This run uses the ASAP7 PDK with modified .lib files. The gates' delay, capacitance and power values were changed, so the results differ from those of the original ASAP7. The other PDK files (.lef, .gds, wire RC) are unchanged.

$ cat src/rtl/gr8b0nd_fetch_unit.sv
// gr8b0nd_fetch_unit: instruction fetch stage with prefetch queue and redirect flush.
// Optional build macro FETCH_STATS_EN adds stat_issued / stat_flushed counters.
module gr8b0nd_fetch_unit #(
    parameter int          DEPTH    = 4,
    parameter logic [15:0] RESET_PC = 16'h0
) (
    input  logic        clk,
    input  logic        reset,
    output logic        imem_req,
    output logic [15:0] imem_addr,
    input  logic        imem_rvalid,
    input  logic [15:0] imem_rdata,
    output logic        inst_valid,
    output logic [15:0] inst_data,
    output logic [15:0] inst_pc,
    input  logic        inst_ready,
    input  logic        redirect,
    input  logic [15:0] redirect_pc,
    input  logic        fetch_hold,
`ifdef FETCH_STATS_EN
    output logic [15:0] stat_issued,
    output logic [15:0] stat_flushed,
`endif
    output logic        fetch_idle
);
    localparam int AW = $clog2(DEPTH);
    localparam int CW = AW + 1;

    typedef enum logic [1:0] {FETCH, WAIT, DRAIN} state_t;

    state_t        state;
    state_t        state_nxt;
    logic [15:0]   fetch_pc;
    logic [15:0]   req_pc;
    logic [31:0]   q_mem [DEPTH];
    logic [AW-1:0] rd_ptr;
    logic [AW-1:0] wr_ptr;
    logic [CW-1:0] count;
    logic          outstanding;
    logic          room;
    logic          can_issue;
    logic          issue;
    logic          push;
    logic          pop;
    logic          discard;

    // Registered counts only: a pop in this cycle does not free a slot yet.
    assign outstanding = (state != FETCH);
    assign room = ({1'b0, count} + {{CW{1'b0}}, outstanding}) < (CW+1)'(DEPTH);
    assign can_issue = reset && !fetch_hold && room;

    assign inst_valid = (count != '0);
    assign inst_pc    = inst_valid ? q_mem[rd_ptr][31:16] : 16'h0;
    assign inst_data  = inst_valid ? q_mem[rd_ptr][15:0] : 16'h0;
    assign pop        = inst_valid && inst_ready && !redirect;
    assign imem_req   = issue;
    assign imem_addr  = fetch_pc;
    assign fetch_idle = (state == FETCH) && (count == '0);

    // Next-state: issue, accept or discard responses; redirect overrides all.
    always_comb begin
        state_nxt = state;
        issue     = 1'b0;
        push      = 1'b0;
        discard   = 1'b0;
        unique case (state)
            FETCH: begin
                if (!redirect && can_issue) begin
                    issue     = 1'b1;
                    state_nxt = WAIT;
                end
            end
            WAIT: begin
                if (imem_rvalid) begin
                    if (redirect) begin
                        discard   = 1'b1;
                        state_nxt = FETCH;
                    end else begin
                        push      = 1'b1;
                        issue     = can_issue;
                        state_nxt = can_issue ? WAIT : FETCH;
                    end
                end else if (redirect) begin
                    state_nxt = DRAIN;
                end
            end
            DRAIN: begin
                if (imem_rvalid) begin
                    discard = 1'b1;
                    if (!redirect && can_issue) begin
                        issue     = 1'b1;
                        state_nxt = WAIT;
                    end else begin
                        state_nxt = FETCH;
                    end
                end
            end
            default: state_nxt = FETCH;
        endcase
    end

    // State register.
    always_ff @(posedge clk) begin
        if (!reset) state <= FETCH;
        else        state <= state_nxt;
    end

    // Fetch PC, issued-PC tag and queue pointers/occupancy.
    always_ff @(posedge clk) begin
        if (!reset) begin
            fetch_pc <= RESET_PC;
            req_pc   <= 16'h0;
            rd_ptr   <= '0;
            wr_ptr   <= '0;
            count    <= '0;
        end else begin
            if (redirect)   fetch_pc <= redirect_pc;
            else if (issue) fetch_pc <= fetch_pc + 16'd1;
            if (issue) req_pc <= fetch_pc;
            if (redirect) begin
                rd_ptr <= '0;
                wr_ptr <= '0;
                count  <= '0;
            end else begin
                if (push) wr_ptr <= wr_ptr + 1'b1;
                if (pop)  rd_ptr <= rd_ptr + 1'b1;
                count <= count + CW'(push) - CW'(pop);
            end
        end
    end

    // Queue storage: {pc, instruction}.
    always_ff @(posedge clk) begin
        if (push) q_mem[wr_ptr] <= {req_pc, imem_rdata};
    end

    // The issue rule must never let a response land in a full queue.
    always_ff @(posedge clk) begin
        if (reset && push) assert (count < CW'(DEPTH));
    end

`ifdef FETCH_STATS_EN
    // Issue pulses and flushed work (queued entries plus dropped responses).
    always_ff @(posedge clk) begin
        if (!reset) begin
            stat_issued  <= 16'h0;
            stat_flushed <= 16'h0;
        end else begin
            if (issue) stat_issued <= stat_issued + 16'd1;
            stat_flushed <= stat_flushed
                          + (redirect ? 16'(count) : 16'h0)
                          + 16'(discard);
        end
    end
`endif

endmodule

$ cat config.mk
export PLATFORM = asap7
export DESIGN_NAME = gr8b0nd_fetch_unit
export DESIGN_NICKNAME = d
export VERILOG_FILES = /design/src/rtl/gr8b0nd_fetch_unit.sv
export SDC_FILE = /design/constraint.sdc
export NUM_CORES = 1
export LEC_CHECK = 0
export ABC_AREA = 1
export BUFFER_PORTS_ARGS = -buffer_cell BUFx2_ASAP7_75t_R
export CAP_MARGIN = 15
export CORE_ASPECT_RATIO = 0.9
export CORE_MARGIN = 2.5
export CORE_UTILIZATION = 50
export CORNER = TC
export DETAILED_ROUTE_END_ITERATION = 6
export PLACE_DENSITY_LB_ADDON = 0.3
export SYNTH_ARGS = -nofsm -noshare
export SYNTH_HDL_FRONTEND = slang
export SYNTH_SLANG_ARGS = --single-unit
export TC_NLDM_LIB_FILES = /design/modified/asap7sc7p5t_AO_RVT_TT_nldm_211120.lib /design/modified/asap7sc7p5t_INVBUF_RVT_TT_nldm_220122.lib /design/modified/asap7sc7p5t_OA_RVT_TT_nldm_211120.lib /design/modified/asap7sc7p5t_SIMPLE_RVT_TT_nldm_211120.lib /design/modified/asap7sc7p5t_SEQ_RVT_TT_nldm_220123.lib
$ cat constraint.sdc
# times in ps, capacitances in fF
create_clock -name clk -period 320 [get_ports clk]
set_input_delay 64 -clock clk [delete_from_list [all_inputs] [get_ports clk]]
set_output_delay 64 -clock clk [all_outputs]
set_load 2 [all_outputs]
$ cat asap7_excerpts/config.mk
# Some lines of asap7/config.mk
# The design's config.mk overrides what is set with ?=.
export DONT_USE_CELLS          = *x1p*_ASAP7* *xp*_ASAP7*
export DONT_USE_CELLS          += SDF* ICG*
export MIN_ROUTING_LAYER       ?= M2
export MIN_CLK_ROUTING_LAYER   ?= M4
export MAX_ROUTING_LAYER       ?= M7
$ cat asap7_excerpts/tech.lef
# Some lines of asap7/lef/asap7_tech_1x_201209.lef
LAYER M2
  TYPE ROUTING ;
  DIRECTION HORIZONTAL ;
  WIDTH 0.018 ;
  PITCH 0.045 0.036 ;
END M2
LAYER M3
  TYPE ROUTING ;
  DIRECTION VERTICAL ;
  PITCH 0.036 ;
  WIDTH 0.018 ;
END M3
LAYER M4
  TYPE ROUTING ;
  DIRECTION HORIZONTAL ;
  PITCH 0.048 ;
  WIDTH 0.024 ;
END M4
LAYER M5
  TYPE ROUTING ;
  DIRECTION VERTICAL ;
  PITCH 0.048 ;
  WIDTH 0.024 ;
END M5
LAYER M6
  TYPE ROUTING ;
  DIRECTION HORIZONTAL ;
  PITCH 0.064 ;
  WIDTH 0.032 ;
END M6
LAYER M7
  TYPE ROUTING ;
  DIRECTION VERTICAL ;
  PITCH 0.064 ;
  WIDTH 0.032 ;
  TYPE ROUTING ;
  DIRECTION VERTICAL ;
END M7
# Some lines of asap7/lef/asap7sc7p5t_28_R_1x_220121a.lef
SITE asap7sc7p5t
  CLASS CORE ;
  SIZE 0.054 BY 0.270 ;
END asap7sc7p5t
$ cat asap7_excerpts/setRC.tcl
# Some lines of asap7/setRC.tcl
# kohm/um and fF/um, for estimates until the routed wires are extracted.
set_layer_rc -layer M2 -resistance 4.62311E-02 -capacitance 1.84542E-01
set_layer_rc -layer M3 -resistance 3.63251E-02 -capacitance 1.53955E-01
set_layer_rc -layer M4 -resistance 2.03083E-02 -capacitance 1.89434E-01
set_layer_rc -layer M5 -resistance 1.93005E-02 -capacitance 1.71593E-01
set_layer_rc -layer M6 -resistance 1.18619E-02 -capacitance 1.76146E-01
set_layer_rc -layer M7 -resistance 1.25311E-02 -capacitance 1.47030E-01
set_wire_rc -signal -resistance 3.23151E-02 -capacitance 1.73323E-01
set_wire_rc -clock -resistance 5.13971E-02 -capacitance 1.44549E-01
$ cat asap7_excerpts/modified/cells.lib
/* modified .lib: these are not the original PDK's values */
/* Excerpt of the modified library that the flow read. It holds, for a selection of cell families,
   the type with the most instances after synthesis of the first run. It also covers part of the
   worst setup path after synthesis of the first run. Some of that path's arcs have their delay
   table, with only the index points near the path's slews and loads. Where several tables fit an
   arc's edges, the slowest sets its delay; tables that set no delay on this path are left out.
   Further tables are examples, with their first few index points only. Units and nominal
   conditions, the same in each file, are given once. Everything else is left out. */
/* /design/modified/asap7sc7p5t_AO_RVT_TT_nldm_211120.lib (modified) */
library (asap7sc7p5t_AO_RVT_TT_nldm_211120) {
  delay_model : table_lookup;
  capacitive_load_unit (1,ff);
  leakage_power_unit : "1pW";
  time_unit : "1ps";
  voltage_unit : "1V";
  nom_voltage : 0.7;
  lu_table_template (delay_template_7x7_x1) {
    variable_1 : input_net_transition;
    variable_2 : total_output_net_capacitance;
  }
  power_lut_template (power_template_7x7_x1) {
    variable_1 : input_transition_time;
    variable_2 : total_output_net_capacitance;
  }
  cell (AO21x1_ASAP7_75t_R) {
    area : 0.08748;
    leakage_power () {
      value : 174.72;
    }
    pin (Y) {
      direction : output;
      function : "(A1 * A2) + (B)";
      max_capacitance : 46.08;
      internal_power () {
        related_pin : "B";
        when : "(!A1 * !A2)";
        rise_power (power_template_7x7_x1) {
          index_1 ("5, 10");
          index_2 ("0.72, 1.44");
          values ( \
            "0.116233, 0.120895", \
            "0.111449, 0.115848" \
          );
        }
      }
    }
    pin (A1) {
      direction : input;
      capacitance : 0.66723;
    }
    pin (A2) {
      direction : input;
      capacitance : 0.684024;
    }
    pin (B) {
      direction : input;
      capacitance : 0.684884;
    }
  }
  cell (AOI21x1_ASAP7_75t_R) {
    area : 0.11664;
    pin (Y) {
      direction : output;
      function : "(!A1 * !B) + (!A2 * !B)";
      max_capacitance : 23.04;
      timing () {
        related_pin : "B";
        timing_sense : negative_unate;
        timing_type : combinational;
        when : "(A1 * !A2)";
        cell_fall (delay_template_7x7_x1) {
          index_1 ("40, 80, 160");
          index_2 ("1.44, 2.88");
          values ( \
            "13.8053, 18.064", \
            "18.3829, 24.2683", \
            "24.5601, 32.5677" \
          );
        }
      }
    }
    pin (A1) {
      direction : input;
      capacitance : 1.33502;
    }
    pin (A2) {
      direction : input;
      capacitance : 1.15595;
    }
    pin (B) {
      direction : input;
      capacitance : 1.36124;
    }
  }
}
/* /design/modified/asap7sc7p5t_INVBUF_RVT_TT_nldm_220122.lib (modified) */
library (asap7sc7p5t_INVBUF_RVT_TT_nldm_211120) {
  lu_table_template (delay_template_7x7_x1) {
    variable_1 : input_net_transition;
    variable_2 : total_output_net_capacitance;
  }
  cell (BUFx2_ASAP7_75t_R) {
    area : 0.0729;
    leakage_power () {
      value : 141.883;
    }
    pin (Y) {
      direction : output;
      function : "A";
      max_capacitance : 92.16;
      timing () {
        related_pin : "A";
        timing_sense : positive_unate;
        timing_type : combinational;
        cell_rise (delay_template_7x7_x1) {
          index_1 ("10, 20, 40, 80");
          index_2 ("5.76, 11.52, 23.04");
          values ( \
            "25.5428, 35.8996, 56.4464", \
            "28.3816, 38.7359, 59.3252", \
            "33.4106, 43.8092, 64.3457", \
            "40.1535, 50.608, 71.193" \
          );
        }
      }
    }
    pin (A) {
      direction : input;
      capacitance : 0.587707;
    }
  }
  cell (INVx1_ASAP7_75t_R) {
    area : 0.04374;
    leakage_power () {
      value : 67.5296;
    }
    pin (Y) {
      direction : output;
      function : "!A";
      max_capacitance : 46.08;
      timing () {
        related_pin : "A";
        timing_sense : negative_unate;
        timing_type : combinational;
        cell_rise (delay_template_7x7_x1) {
          index_1 ("5, 10");
          index_2 ("0.72, 1.44, 2.88");
          values ( \
            "6.28551, 8.95554, 14.1737", \
            "7.91642, 10.5705, 15.7547" \
          );
        }
      }
    }
    pin (A) {
      direction : input;
      capacitance : 0.756312;
    }
  }
}
/* /design/modified/asap7sc7p5t_OA_RVT_TT_nldm_211120.lib (modified) */
library (asap7sc7p5t_OA_RVT_TT_nldm_211120) {
  lu_table_template (delay_template_7x7_x1) {
    variable_1 : input_net_transition;
    variable_2 : total_output_net_capacitance;
  }
  power_lut_template (power_template_7x7_x1) {
    variable_1 : input_transition_time;
    variable_2 : total_output_net_capacitance;
  }
  cell (OA21x2_ASAP7_75t_R) {
    area : 0.10206;
    leakage_power () {
      value : 320.08;
    }
    pin (Y) {
      direction : output;
      function : "(A1 * B) + (A2 * B)";
      max_capacitance : 92.16;
      timing () {
        related_pin : "A1";
        timing_sense : positive_unate;
        timing_type : combinational;
        cell_rise (delay_template_7x7_x1) {
          index_1 ("5, 10, 20");
          index_2 ("1.44, 2.88");
          values ( \
            "17.0383, 20.0173", \
            "18.2668, 21.2438", \
            "20.9408, 23.8726" \
          );
        }
      }
      internal_power () {
        related_pin : "B";
        when : "(!A1 * A2)";
        rise_power (power_template_7x7_x1) {
          index_1 ("5, 10, 20");
          index_2 ("1.44, 2.88, 5.76");
          values ( \
            "0.235136, 0.246499, 0.258027", \
            "0.230123, 0.241143, 0.252966", \
            "0.224458, 0.22956, 0.242401" \
          );
        }
      }
    }
    pin (A1) {
      direction : input;
      capacitance : 0.687808;
    }
    pin (A2) {
      direction : input;
      capacitance : 0.725265;
    }
    pin (B) {
      direction : input;
      capacitance : 0.710091;
    }
  }
}
/* /design/modified/asap7sc7p5t_SIMPLE_RVT_TT_nldm_211120.lib (modified) */
library (asap7sc7p5t_SIMPLE_RVT_TT_nldm_211120) {
  lu_table_template (delay_template_7x7_x1) {
    variable_1 : input_net_transition;
    variable_2 : total_output_net_capacitance;
  }
  cell (AND2x2_ASAP7_75t_R) {
    area : 0.08748;
    leakage_power () {
      value : 166.262;
    }
    pin (Y) {
      direction : output;
      function : "(A * B)";
      max_capacitance : 92.16;
    }
    pin (A) {
      direction : input;
      capacitance : 0.468826;
    }
    pin (B) {
      direction : input;
      capacitance : 0.510532;
    }
  }
  cell (AND3x1_ASAP7_75t_R) {
    area : 0.08748;
    pin (Y) {
      direction : output;
      function : "(A * B * C)";
      max_capacitance : 46.08;
      timing () {
        related_pin : "C";
        timing_sense : positive_unate;
        timing_type : combinational;
        cell_rise (delay_template_7x7_x1) {
          index_1 ("40, 80");
          index_2 ("0.72, 1.44");
          values ( \
            "27.7802, 31.4513", \
            "32.0469, 35.795" \
          );
        }
      }
    }
    pin (A) {
      direction : input;
      capacitance : 0.572062;
    }
    pin (B) {
      direction : input;
      capacitance : 0.536425;
    }
    pin (C) {
      direction : input;
      capacitance : 0.535721;
    }
  }
  cell (FAx1_ASAP7_75t_R) {
    area : 0.20412;
    leakage_power () {
      value : 422.256;
    }
    pin (CON) {
      direction : output;
      function : "(!A * !B) + (!A * !CI) + (!B * !CI)";
      max_capacitance : 46.08;
      timing () {
        related_pin : "A";
        timing_sense : negative_unate;
        timing_type : combinational;
        cell_rise (delay_template_7x7_x1) {
          index_1 ("5, 10");
          index_2 ("0.72, 1.44, 2.88");
          values ( \
            "15.1549, 19.6005, 28.4431", \
            "16.4172, 20.9052, 29.737" \
          );
        }
      }
    }
    pin (SN) {
      direction : output;
      function : "(A * B * !CI) + (A * !B * CI) + (!A * B * CI) + (!A * !B * !CI)";
      max_capacitance : 46.08;
    }
    pin (A) {
      direction : input;
      capacitance : 1.82696;
    }
    pin (B) {
      direction : input;
      capacitance : 1.99671;
    }
    pin (CI) {
      direction : input;
      capacitance : 1.49446;
    }
  }
  cell (NAND2x1_ASAP7_75t_R) {
    area : 0.08748;
    leakage_power () {
      value : 113.132;
    }
    pin (Y) {
      direction : output;
      function : "(!A) + (!B)";
      max_capacitance : 46.08;
      timing () {
        related_pin : "A";
        timing_sense : negative_unate;
        timing_type : combinational;
        cell_rise (delay_template_7x7_x1) {
          index_1 ("5, 10, 20");
          index_2 ("0.72, 1.44");
          values ( \
            "8.30168, 10.673", \
            "9.674, 12.1232", \
            "12.6006, 15.0036" \
          );
        }
      }
    }
    pin (A) {
      direction : input;
      capacitance : 1.04959;
    }
    pin (B) {
      direction : input;
      capacitance : 1.04975;
    }
  }
  cell (NOR2x1_ASAP7_75t_R) {
    area : 0.08748;
    leakage_power () {
      value : 156.74;
    }
    pin (Y) {
      direction : output;
      function : "(!A * !B)";
      max_capacitance : 46.08;
      timing () {
        related_pin : "A";
        timing_sense : negative_unate;
        timing_type : combinational;
        cell_rise (delay_template_7x7_x1) {
          index_1 ("5, 10, 20");
          index_2 ("0.72, 1.44");
          values ( \
            "6.07748, 7.91469", \
            "7.06208, 8.91379", \
            "8.62534, 10.6858" \
          );
        }
      }
    }
    pin (A) {
      direction : input;
      capacitance : 1.09148;
    }
    pin (B) {
      direction : input;
      capacitance : 1.10873;
    }
  }
  cell (OR3x1_ASAP7_75t_R) {
    area : 0.08748;
    leakage_power () {
      value : 150.155;
    }
    pin (Y) {
      direction : output;
      function : "(A) + (B) + (C)";
      max_capacitance : 46.08;
      timing () {
        related_pin : "A";
        timing_sense : positive_unate;
        timing_type : combinational;
        cell_rise (delay_template_7x7_x1) {
          index_1 ("5, 10, 20");
          index_2 ("0.72, 1.44, 2.88");
          values ( \
            "8.11587, 9.98265, 13.5302", \
            "9.13804, 11.0013, 14.5545", \
            "10.8918, 12.7596, 16.3166" \
          );
        }
      }
    }
    pin (A) {
      direction : input;
      capacitance : 0.615169;
    }
    pin (B) {
      direction : input;
      capacitance : 0.575184;
    }
    pin (C) {
      direction : input;
      capacitance : 0.575482;
    }
  }
  cell (XOR2x2_ASAP7_75t_R) {
    area : 0.16038;
    leakage_power () {
      value : 473.804;
    }
    pin (Y) {
      direction : output;
      function : "(A * !B) + (!A * B)";
      max_capacitance : 92.16;
      timing () {
        related_pin : "A";
        timing_sense : positive_unate;
        timing_type : combinational;
        when : "!B";
        cell_rise (delay_template_7x7_x1) {
          index_1 ("5, 10, 20");
          index_2 ("1.44, 2.88");
          values ( \
            "19.0378, 22.2665", \
            "20.0348, 23.2613", \
            "21.8833, 25.0948" \
          );
        }
      }
    }
    pin (A) {
      direction : input;
      capacitance : 1.105;
    }
    pin (B) {
      direction : input;
      capacitance : 1.16644;
    }
  }
}
/* /design/modified/asap7sc7p5t_SEQ_RVT_TT_nldm_220123.lib (modified) */
library (asap7sc7p5t_SEQ_RVT_TT_nldm_220123) {
  lu_table_template (delay_template_7x7) {
    variable_1 : input_net_transition;
    variable_2 : total_output_net_capacitance;
  }
  power_lut_template (passive_power_template_7x1) {
    variable_1 : input_transition_time;
  }
  cell (DFFHQNx1_ASAP7_75t_R) {
    area : 0.2916;
    leakage_power () {
      value : 326.227;
    }
    pin (QN) {
      direction : output;
      function : "IQN";
      max_capacitance : 46.08;
      timing () {
        related_pin : "CLK";
        timing_sense : non_unate;
        timing_type : rising_edge;
        cell_rise (delay_template_7x7) {
          index_1 ("5, 10, 20");
          index_2 ("2.88, 5.76");
          values ( \
            "63.8735, 78.1127", \
            "65.7277, 79.965", \
            "69.2147, 83.453" \
          );
        }
      }
    }
    pin (CLK) {
      direction : input;
      capacitance : 0.498473;
      internal_power () {
        when : "(!D * !QN)";
        fall_power (passive_power_template_7x1) {
          index_1 ("5, 10");
          values ( \
            "0.682866, 0.678782" \
          );
        }
      }
    }
    pin (D) {
      direction : input;
      capacitance : 0.586763;
    }
    ff (IQN,IQNN) {
      clocked_on : "CLK";
      next_state : "!D";
    }
  }
}
# results with the modified .lib
* Cells and area after synthesis of the first run, for the excerpt's cell types
** Cells by type
- DFFHQNx1 :: count 171, area of all instances 49.864 sq um
- AO21x1 :: count 149, area of all instances 13.035 sq um
- NAND2x1 :: count 147, area of all instances 12.860 sq um
- OA21x2 :: count 135, area of all instances 13.778 sq um
- AOI21x1 :: count 77, area of all instances 8.981 sq um
- INVx1 :: count 51, area of all instances 2.231 sq um
- NOR2x1 :: count 45, area of all instances 3.937 sq um
- BUFx2 :: count 34, area of all instances 2.479 sq um
- AND2x2 :: count 14, area of all instances 1.225 sq um
- OR3x1 :: count 9, area of all instances 0.787 sq um
- XOR2x2 :: count 6, area of all instances 0.962 sq um
- AND3x1 :: count 5, area of all instances 0.437 sq um
- FAx1 :: count 1, area of all instances 0.204 sq um
- other types (16) :: count 69, area of all instances 10.002 sq um
- total :: count 913, area of all instances 120.781 sq um

* Slew, load and delay along the worst setup path after synthesis of the first run
Ideal clock, no wire load.
** Start of the path
- Kind :: register to output
- Launch clock arrival :: 0.0 ps
** Arcs
- DFFHQNx1 :: pins CLK to QN, edges rise to rise, slew at the input 0.0 ps, fanout 4, load 4.07 fF, cell delay 67.9 ps
- AND3x1 :: pins C to Y, edges rise to rise, slew at the input 50.2 ps, fanout 1, load 0.59 fF, cell delay 28.2 ps
- BUFx2 :: pins A to Y, edges rise to rise, slew at the input 11.9 ps, fanout 10, load 8.66 fF, cell delay 31.3 ps
- BUFx2 :: pins A to Y, edges rise to rise, slew at the input 37.3 ps, fanout 10, load 13.61 fF, cell delay 46.8 ps
- AOI21x1 :: pins B to Y, edges rise to fall, slew at the input 56.8 ps, fanout 1, load 2.00 fF, cell delay 17.6 ps
** At the end point
- Arrival time :: 191.9 ps
- Data required time :: 256.0 ps
- Path slack :: 64.1 ps

# results with the modified .lib
==> key figures, run 1 <==
Route
  – Total number of vias: around 8000
  – Vias per inst: about 7
  – Drt pass-1 iters: 4
  – DR iter-0 viols: 190
  – Drc violations: 0
  – Post-route ant nets: 0
  – Final wirelength: approximately 2400 um
  – Drt wl/cell: around 2.1 um

Critical path
  – Req. time, crit path: between 200 and 300 ps
  – Max incr delay on CP: 65 ps
  – Kind of critical path: reg2out
  – Crit start category: flop
  – WP data arrival: about 270 ps
  – Critical-path top delay cell: DFFHQNx2
  – Crit-path cells: BUFx6f -> INVx6 -> BUFx16f -> AO21x1 -> AOI21x1 -> BUFx2
  – CP Max Fanout: 30
  – Crit. End Element: output pin

Yosys
  – Distinct cells, synth: 29
  – Simple-gate portion of the synthesized area: between 10% and 20%
  – Largest family of logic cells by synthesized area: compound AO/OA/AOI/OAI gates
  – Cells after Synth: between 900 and 1000
  – Flops & latches, synth: around 170
  – Mean Syn Cell Area: between 0.1 and 0.15 sq um
  – Sequential fraction of the synthesis area: between 40% and 50%
  – Fraction of synthesized cell area in xor and xnor cells: 0.930%
  – Count leader, synth: DFFHQNx1
  – Syn Nets: approximately 950
  – Share of the synthesized area in the top cell type: between 40% and 50%
  – List of most frequent post-synthesis cells: 171 x DFFHQNx1, 149 x AO21x1, 147 x NAND2x1
  – Synth warn: 1
  – Adder-cell share of the synthesized area: 0.169%
  – Synth Flop Type: DFFHQNx1
  – Post-synthesis async set-or-reset flop share: 0%
  – Compound-Gate Fraction of Synth Area: a little over 30%
  – Synthesized cell area: ~120 sq um
  – Area leader, netlist: DFFHQNx1
  – Largest cells by area after synthesis: DFFHQNx1 41%, OA21x2 11%, AO21x1 11%

Outcome
  – Outcome: complete, but fails checks
  – Failing checks: setup timing

Global route
  – GRT overflow: 0
  – Via count of the first global-routing pass: 7315
  – Tot GR Track Use: between 6 and 7%
  – First-pass GRT wire length: about 3800 um
  – Largest net degree at the start of global routing: 65

Place
  – Placed Instance Area: 125 sq um
  – Routability cong.: ~0.55
  – Count of input and output buffers: between 80 and 90
  – Dpl hpwl: approximately 1600 um

Layout
  – Fin nets: between 1000 and 1500
  – Share of layout cells above drive strength 1: between 30% and 40%
  – Storage cell area: about 50 sq um
  – Fin area: about 130 sq um
  – Footprint of the multi-input gates: just over 60 sq um
  – P&R area growth vs syn: 10.9%
  – Finished Core Util: 57.4%
  – # fillers: ~1200
  – N_diodes: 0

Floorplan
  – DIE AREA: 422 sq um
  – Core Area: roughly 230 sq um
  – Std-Cell Rows: 53
  – # IOs: 89
  – DIE WIDTH: ~21 um
  – Die Y: 19.7 um
  – Initial core utilization: between 50% and 60%

Pwr
  – Leakage: 0.191 uW
  – Sequential Power Share: about 53%
  – Internal: around 1300 uW
  – Gate power share: 14.7%
  – Power share of the clock group: between 30% and 40%
  – NetSw: about 400 uW
  – Pwr dens: around 12000 nW/um^2
  – Worst vdd ir: about 6700 uV
  – Net Sw Frac: 24.2%

STA
  – Min cycle time layout: about 340 ps
  – Fmax: about 3.0 GHz
  – Final hold vios: 0
  – Final Skew: between 5 and 6 ps
  – Final Cycle Share: 105%
  – Rel. slew slack: 60.0%
  – Hold slack: 5.91 ps
  – Final Setup Violations: 32
  – RSZ-0062 raised after global routing: yes
  – Worst-Margin Slew: between 100 and 150 ps
  – Slew Viols, Final: 0
  – Post-layout worst setup margin: -15.1 ps

Job
  – Max-cap violation count: 0

Clock network
  – Reg clk slew, reported paths: 15 ps
  – Num CTS Buffers: 17
  – Later-pin clock latency in the skew report: approximately 79 ps
  – Clock Path Buffers: 2
  – TritonCTS clock tree: built
  – H-Tree Depth: 4
  – Clock Tree Root: BUFx4
  – Clk sinks: 171

Min path
  – Hold Crit Class: in2reg
registers in the layout, summed over array words and instances, names as in the netlist, named ones only:
signal and cells:
req_pc 16, count 3, q_mem 128, imem_addr 16, state 2, wr_ptr 2
rd_ptr 2
metrics by stage:
stage / setup TNS (ps) / instances / worst slack (ps) / total power, uW
final: -373 / 1108 / -15.1 / 1660
after global routing: -732 / 1108 / -25.6 / 1700
after CTS: -349 / 1101 / -13.3 / 1660
after detailed placement: 0 / 1062 / 46.5 / 1140
after global placement: 0 / 1062 / 45.8 / 1140
after floorplan: 0 / 913 / 64.1 / 1110
power by group through the flow:
stage	clock network (uW)	logic (uW)	registers, uW
final	539	243	877
after global routing	564	254	878
after CTS	543	244	877
after detailed placement	0	242	900
after global placement	0	239	901
after floorplan	0	218	893
per-layer routing:
| layer | wire length [um] | up-vias | share of wire [%] | GRT usage [%] |
|---|---|---|---|---|
| M7 | 0 | - | 0 | 0 |
| M1 | - | 3182 | - | - |
| M5 | 79 | 0 | 3.3 | 1.81 |
| M4 | 196 | 79 | 8.2 | 2.49 |
| M6 | 0 | 0 | 0 | 0 |
| M2 | 1020 | 4326 | 43 | 16.0 |
| M3 | 1090 | 322 | 46 | 12.9 |
worst max-delay path: cells and delay by family (launching register included):
family | cells | cell delay (ps)
AOI/OAI and AO/OA | 2 | 31
buffers and inverters | 4 | 83
DFF | 1 | 65
worst paths after layout:
kind / startpoint / end / slack [ps] / depth (start not counted)
min: reset / imem_addr[0] / 6 / 3
min reg2reg: imem_addr[5] / req_pc[5] / 62 / 1
max: flop / inst_data[10] / -15 / 6
max reg2reg: state[1] / q_mem[2][30] / 48 / 7
timing repair:
action | 4_1_cts | 5_1_grt
gates resized for setup | 42 | 8
hold endpoints to repair | 0 | 1
pin swaps | 0 | 1
setup buffers | 4 | 6
hold buffers | 0 | 1
setup endpoints to repair | 34 | 33
gates cloned | 4 | 0
final cells by class:
| class | instances | area share (%) |
|---|---|---|
| Inverter | 53 | 1.82 |
| Timing Repair Buffer | 126 | 8.91 |
| Tap cell | 106 | 2.31 |
| Multi-Input combinational cell | 621 | 45.2 |
| Sequential cell | 171 | 37.3 |
| Clock buffer | 23 | 3.84 |
| Clock inverter | 8 | 0.642 |
cells in the final DEF (no fill, tap or decap), types with 2 or more instances in the layout:
cell / n
NOR2x2: 2
BUFx10: 18
BUFx2: 64
NOR3x1: 6
BUFx16f: 7
OR4x1: 5
INVx3: 4
AND3x1: 4
AOI21x1: 77
BUFx6f: 13
OA21x2: 135
NAND2x2: 2
INVx1: 49
AND2x2: 14
OAI21x1: 6
BUFx3: 42
BUFx12f: 2
INVx2: 4
AO21x1: 149
OR3x1: 9
NOR2x1: 45
DFFHQNx1: 170
OR2x2: 7
XOR2x2: 6
NAND2x1: 147
kinds of logic (layout without fill, tap and decap cells):
logic type / count (synthesis) / count (layout)
AO/OA/AOI/OAI: 369 / 369
XOR/XNOR: 7 / 7
adder cells (fa/ha/maj): 1 / 1
buffers and inverters: 121 / 210
flip-flops: 171 / 171
AND/OR/NAND/NOR: 244 / 244
No activity file was read; power rests on OpenSTA's default activity.
==> run 2: changes to the inputs <==
Settings changed: CTS_BUF_LIST set to BUFx4_ASAP7_75t_R BUFx8_ASAP7_75t_R.
# results with the modified .lib
==> run 2 against run 1 <==
The flow still finishes with violations (setup timing). Global-route usage shrank 0.069 points. Register-to-register slack is essentially flat. Largest power group unchanged. Sequential power is essentially flat. Clock power shrank 24%. Setup slack gained 2.5 ps. Non-clock buffer count grew 2. Core utilization shrank 0.48 points. Design area shrank 0.84%. Combinational power is essentially flat.
==> key figures, run 2 (same netlist as run 1, synthesis figures left out) <==
Layout
  – Most frequent cells in the layout: 169 x DFFHQNx1, 149 x AO21x1, 147 x NAND2x1, 135 x OA21x2, 77 x AOI21x1
  – Max reg flops: 128 (unchanged)
  – Fin nets: 1031 (+0.19%)
  – N_diodes: 0 (unchanged)
  – # fillers: 1253 (+0.40%)
  – Largest reg by FF count: q_mem
  – Fin area: 133 sq um (-0.84%)
  – Non-Filler Instances: 1110 (+0.18%)
  – Commonest non-fill, non-tap cell in the layout: DFFHQNx1
  – Storage cell area: 49.9 sq um (about the same)
  – Share of layout cells above drive strength 1: 33.4% (+0.23 points)
  – Footprint of the multi-input gates: 60.6 sq um (unchanged)
  – P&R area growth vs syn: 9.92%

Outcome
  – Outcome: complete, but fails checks
  – Failing checks: setup timing

Floorplan
  – DIE WIDTH: 21.4 um (unchanged)
  – Core Area: 233 sq um (unchanged)
  – Std-Cell Rows: 53 (unchanged)
  – Die Y: 19.7 um (unchanged)
  – Initial core utilization: 51.8% (unchanged)
  – # IOs: 89 (unchanged)
  – DIE AREA: 422 sq um (unchanged)

Pwr
  – Leakage: 0.190 uW (-0.69%)
  – Worst vdd ir: 5240 uV (-21%)
  – Pwr dens: 11500 nW/um^2 (-7.1%)
  – Tot Pwr: 1530 uW (-7.9%)

Clock network
  – Clk sinks: 171 (unchanged)
  – Reg clk slew, reported paths: 17 ps (+2 ps)
  – Clock Path Buffers: 2 (unchanged)
  – Clock Tree Root: BUFx4
  – Hold Buf Count CTS: 0 (unchanged)
  – TritonCTS clock tree: built
  – Num CTS Buffers: 17 (unchanged)
  – H-Tree Depth: 4 (unchanged)
  – Later-pin clock latency in the skew report: 75 ps (-4 ps)

STA
  – RSZ-0062 raised after global routing: yes
  – Rel. slew slack: 62.0% (+2.0 points)
  – Post-layout worst setup margin: -12.6 ps (+2.47 ps)
  – Worst-Margin Slew: 121 ps (-6.41 ps)
  – Min cycle time layout: 333 ps (-2.47 ps)
  – Final Setup Violations: 32 (unchanged)
  – Final hold vios: 0 (unchanged)
  – Slew Viols, Final: 0 (unchanged)
  – Final Skew: 6.67 ps (+1.40 ps)
  – Final Cycle Share: 104% (-0.77 points)
  – Fmax: 3.01 GHz (+0.74%)

Global route
  – Via count of the first global-routing pass: 7328 (+0.18%)
  – Largest net degree at the start of global routing: 65 (unchanged)
  – Tot GR Track Use: 6.75% (-0.069 points)
  – GRT overflow: 0 (unchanged)
  – First-pass GRT wire length: 3740 um (-0.85%)

Min path
  – Hold Crit Class: in2reg
  – Worst hold start: redirect_pc[0]
  – Hold Path Depth: 3 (unchanged)

Critical path
  – Critical-path top delay cell: DFFHQNx2
  – Reg2reg start: state[1]
  – Req. time, crit path: 256 ps (about the same)
  – CP Max Fanout: 14 (-53%)
  – WP data arrival: 269 ps (-2 ps)
  – Kind of critical path: reg2out
  – FF-to-FF End: q_mem[2][21]
  – Crit start category: flop
  – Max incr delay on CP: 66 ps (about the same)
  – Crit. End Element: output pin
  – R2r setup slk: 46 ps (about the same)
  – Crit path to: inst_data[2]
  – Crit-path cells: BUFx6f -> BUFx6f -> AO21x1 -> AO21x1 -> AOI21x1 -> BUFx2
  – Reg2reg path depth: 7 (unchanged)

Place
  – Routability cong.: 0.548 (unchanged)
  – Placed Cells: 1062 (unchanged)
  – Dpl hpwl: 1600 um (unchanged)
  – Count of input and output buffers: 88 (unchanged)
  – Placed Instance Area: 125 sq um (unchanged)
  – Worst slack, placed: 46.5 ps (unchanged)

Route
  – Post-route ant nets: 0 (unchanged)
  – Drc violations: 0 (unchanged)
  – Drt pass-1 iters: 4 (unchanged)
  – Total number of vias: 7942 (+0.42%)
  – Vias per inst: 7.15 (+0.24%)
  – Drt wl/cell: 2.16 um (+0.83%)
  – Final wirelength: 2400 um (+1.0%)
  – DR iter-0 viols: 182 (-4.2%)

Job
  – Max-cap violation count: 0 (unchanged)
run 2: worst min-delay path by stage:
| stage | slack (ps) | end |
|---|---|---|
| final | 6 | imem_addr[0] |
| after global routing | 3 | imem_addr[0] |
| after CTS | 6 | imem_addr[0] |
| after detailed placement | 64 | q_mem[0][18] |
| after global placement | 64 | q_mem[3][23] |
| after floorplan | 59 | req_pc[15] |
run 2: stage by stage:
step | setup TNS [ps] | hold WS, ps | utilization (%)
floorplan | 0 | 59.4 | -
global placement | 0 | 63.8 | 53.6
detailed placement | 0 | 64.0 | 53.6
CTS | -216 | 5.79 | 56.2
global route | -667 | 2.68 | 56.9
finish | -298 | 6.45 | 56.9
run 2: where the power goes:
| group | leakage (uW) | internal, uW | switching, uW |
|---|---|---|---|
| logic | 0.131 | 143 | 100 |
| clock network | 0.00582 | 161 | 250 |
| registers | 0.0529 | 836 | 37.7 |
run 2: area by class of cell:
cell class,instances,area share (%)
Timing Repair Buffer,128,9.41
Tap cell,106,2.33
Sequential cell,171,37.6
Clock inverter,13,0.922
Inverter,53,1.83
Clock buffer,18,2.32
Multi-Input combinational cell,621,45.6
run 2: what timing repair did:
item                                    in CTS  in global routing
gates cloned                                 3                  4
pin swaps                                    0                  9
endpoints found under the setup margin      33                 33
setup buffers                                2                  8
gates resized for setup                     39                 17
run 2: per-layer routing:
| layer | part of all wire (%) | global-route usage, % | routed length (um) | up-vias |
|---|---|---|---|---|
| M1 | - | - | - | 3186 |
| M2 | 42 | 15.8 | 1020 | 4317 |
| M3 | 45 | 12.7 | 1090 | 364 |
| M4 | 8.9 | 2.52 | 214 | 75 |
| M5 | 3.3 | 1.78 | 79 | 0 |
| M6 | 0 | 0 | 0 | 0 |
| M7 | 0 | 0 | 0 | - |
run 2: worst max-delay path: cells and delay by family (launching register included):
family / cells / cell delay [ps]
AO/OA/AOI/OAI: 3 / 46
buffers and inverters: 3 / 75
flip-flops: 1 / 66
==> run 3: changes to the inputs <==
Settings changed: REMOVE_ABC_BUFFERS set to 1.
# results with the modified .lib
==> run 3 against run 2 <==
The flow still finishes with violations (setup timing). Power rose by 2.1%. Clock power is 8.8% higher. Flip-flop and latch count is the same. Sequential power is essentially flat. Via count shrank 2.5%. Final cell count down 0.18%. Routed wire length fell by 4.1%. Fmax rose by 0.42%. Core utilization is 0.16 points higher. Combinational power barely moved. Clock-buffer cell count unchanged. Largest cell class unchanged.
==> key figures, run 3 (same netlist as run 1, synthesis figures left out) <==
Clock network
  – Clock Tree Root: BUFx4
  – Hold Buf Count CTS: 0 (unchanged)
  – Clk sinks: 171 (unchanged)
  – Later-pin clock latency in the skew report: 74 ps (about the same)
  – Clock Path Buffers: 2 (unchanged)
  – TritonCTS clock tree: built
  – H-Tree Depth: 4 (unchanged)
  – Num CTS Buffers: 17 (unchanged)
  – Reg clk slew, reported paths: 19 ps (+3 ps)

Pwr
  – Worst vdd ir: 6770 uV (+29%)
  – Sequential Power Share: 55.9% (-1.3 points)
  – Internal: 1140 uW (+0.33%)
  – Leakage: 0.190 uW (+0.23%)
  – Gate power share: 15.5% (-0.4 points)
  – Power share of the clock group: 28.7% (+1.8 points)
  – Pwr dens: 11700 nW/um^2 (+1.8%)
  – NetSw: 416 uW (+7.2%)
  – Net Sw Frac: 26.7% (+1.3 points)

STA
  – Final Skew: 5.48 ps (-1.19 ps)
  – Final Setup Violations: 32 (unchanged)
  – Final hold vios: 0 (unchanged)
  – Post-layout worst setup margin: -11.2 ps (+1.38 ps)
  – Worst-Margin Slew: 126 ps (+4.59 ps)
  – RSZ-0062 raised after global routing: yes
  – Fmax: 3.02 GHz (+0.42%)
  – Fin Setup TNS: -235 ps (+62.5 ps)
  – Slew Viols, Final: 0 (unchanged)
  – Rel. slew slack: 60.6% (-1.4 points)
  – Final Cycle Share: 104% (-0.43 points)
  – Min cycle time layout: 331 ps (-1.38 ps)

Global route
  – Tot GR Track Use: 6.57% (-0.17 points)
  – Via count of the first global-routing pass: 6969 (-4.9%)
  – Largest net degree at the start of global routing: 65 (unchanged)
  – GRT overflow: 0 (unchanged)
  – First-pass GRT wire length: 3640 um (-2.6%)

Critical path
  – WP data arrival: 267 ps (about the same)
  – Crit. End Element: output pin
  – Cell family with most CP delay: flip-flops
  – Crit start category: flop
  – Req. time, crit path: 256 ps (about the same)
  – Max incr delay on CP: 69 ps (+4 ps)
  – Kind of critical path: reg2out
  – CP Depth: 4 (-2)
  – Critical-path top delay cell: DFFHQNx1
  – CP Max Fanout: 27 (+13)
  – Reg2reg path depth: 7 (unchanged)
  – WP buf/inv: 2 (-1)
  – Crit-path cells: AND3x4 -> BUFx10 -> AOI21x1 -> BUFx3

Layout
  – Share of layout cells above drive strength 1: 33.1% (-0.23 points)
  – Fin nets: 1028 (-0.29%)
  – Fin area: 133 sq um (+0.29%)
  – P&R area growth vs syn: 10.2%
  – Commonest non-fill, non-tap cell in the layout: DFFHQNx1
  – Largest reg by FF count: q_mem
  – Max reg flops: 128 (unchanged)
  – Finished Core Util: 57.1% (+0.16 points)
  – Most frequent cells in the layout: 170 x DFFHQNx1, 149 x AO21x1, 147 x NAND2x1, 135 x OA21x2, 77 x AOI21x1
  – N_diodes: 0 (unchanged)

Floorplan
  – DIE WIDTH: 21.4 um (unchanged)
  – # IOs: 89 (unchanged)
  – Die Y: 19.7 um (unchanged)
  – Core Area: 233 sq um (unchanged)
  – DIE AREA: 422 sq um (unchanged)
  – Initial core utilization: 51.8% (unchanged)
  – Std-Cell Rows: 53 (unchanged)

Outcome
  – Failing checks: setup timing
  – Outcome: complete, but fails checks

Route
  – Drt pass-1 iters: 2 (-2)
  – Post-route ant nets: 0 (unchanged)
  – Drc violations: 0 (unchanged)
  – Routed M3 length: 996 um (-8.9%)
  – M4 WL: 241 um (+13%)
  – Total number of vias: 7746 (-2.5%)
  – Vias per inst: 6.99 (-2.3%)
  – Drt wl/cell: 2.08 um (-3.9%)
  – DR iter-0 viols: 171 (-6.0%)
  – Final wirelength: 2300 um (-4.1%)
  – M2 WL: 1030 um (+0.99%)

Place
  – Dpl hpwl: 1500 um (-6.3%)
  – Count of input and output buffers: 88 (unchanged)
  – Placed Instance Area: 124 sq um (-0.56%)
  – Routability cong.: 0.530 (-3.3%)

Min path
  – Hold Path Depth: 3 (unchanged)
  – Hold Crit Class: in2reg

Job
  – Max-cap violation count: 0 (unchanged)
run 3: cell types whose count changed in the layout (fill, tap and decap cells not counted), moves of 2 or more:
cell,delta
BUFx6f,-2
BUFx10,-2
BUFx2,-6
INVx5,+3
BUFx12f,+3
INVx4,+3
BUFx3,+4
INVx3,-8
INVx6,+3
run 3: path summary, 6_finish.rpt:
check	startpoint	end	slack (ps)
max	count[2]	inst_data[5]	-11
min	redirect_pc[0]	imem_addr[0]	5
max reg2reg	state[1]	q_mem[2][23]	48
min reg2reg	imem_addr[15]	req_pc[15]	62
run 3: cell type report:
cell class              instances  area [sq um]
fillers                      1214           100
repair buffers                125          12.3
clock buffers                  18          3.08
well taps                     106          3.09
inverters                      53          2.43
clock inverters                14          1.82
flip-flops and latches        171          49.9
multi-input cells             621          60.6
run 3: metrics by stage:
stage / setup WS (ps) / hold slack [ps] / cells / power (uW)
floorplan: -315 / 59.4 / 845 / 1100
global placement: 49.5 / 63.0 / 1058 / 1140
detailed placement: 48.3 / 63.1 / 1058 / 1140
CTS: -10.3 / 2.81 / 1104 / 1570
global route: -20.6 / 0.208 / 1108 / 1600
finish: -11.2 / 5.09 / 1108 / 1560
run 3: worst reg2reg max path: cells and delay by family, from the launching register on:
| kind | cells | stage delay (ps) |
|---|---|---|
| compound gates | 1 | 20 |
| simple gates | 4 | 117 |
| buf+inv | 2 | 57 |
| flops | 1 | 65 |
run 3: power by group through the flow:
stage	sequential [uW]	clock [uW]	combinational, uW
4_1_cts	872	451	242
3_5_place_dp	900	0	239
5_1_grt	873	475	253
6_report	871	447	241
2_1_floorplan	896	0	208
3_3_place_gp	900	0	238
run 3: what timing repair did:
action                                  CTS  global route
endpoints found under the setup margin   35            33
pin swaps                                19             4
hold endpoints to repair                  0             0
setup buffers                            10             2
resized for setup                        64            12
gates cloned                              4             2
run 3: routing by layer:
metal  track usage [%]  share of wire (%)  vias up
M1                   -                  -     3181
M2                16.2                 44     4231
M3                11.5                 43      283
M4                3.33                 10       51
M5                1.23                1.7        0
M6                   0                  0        0
M7                   0                  0        -
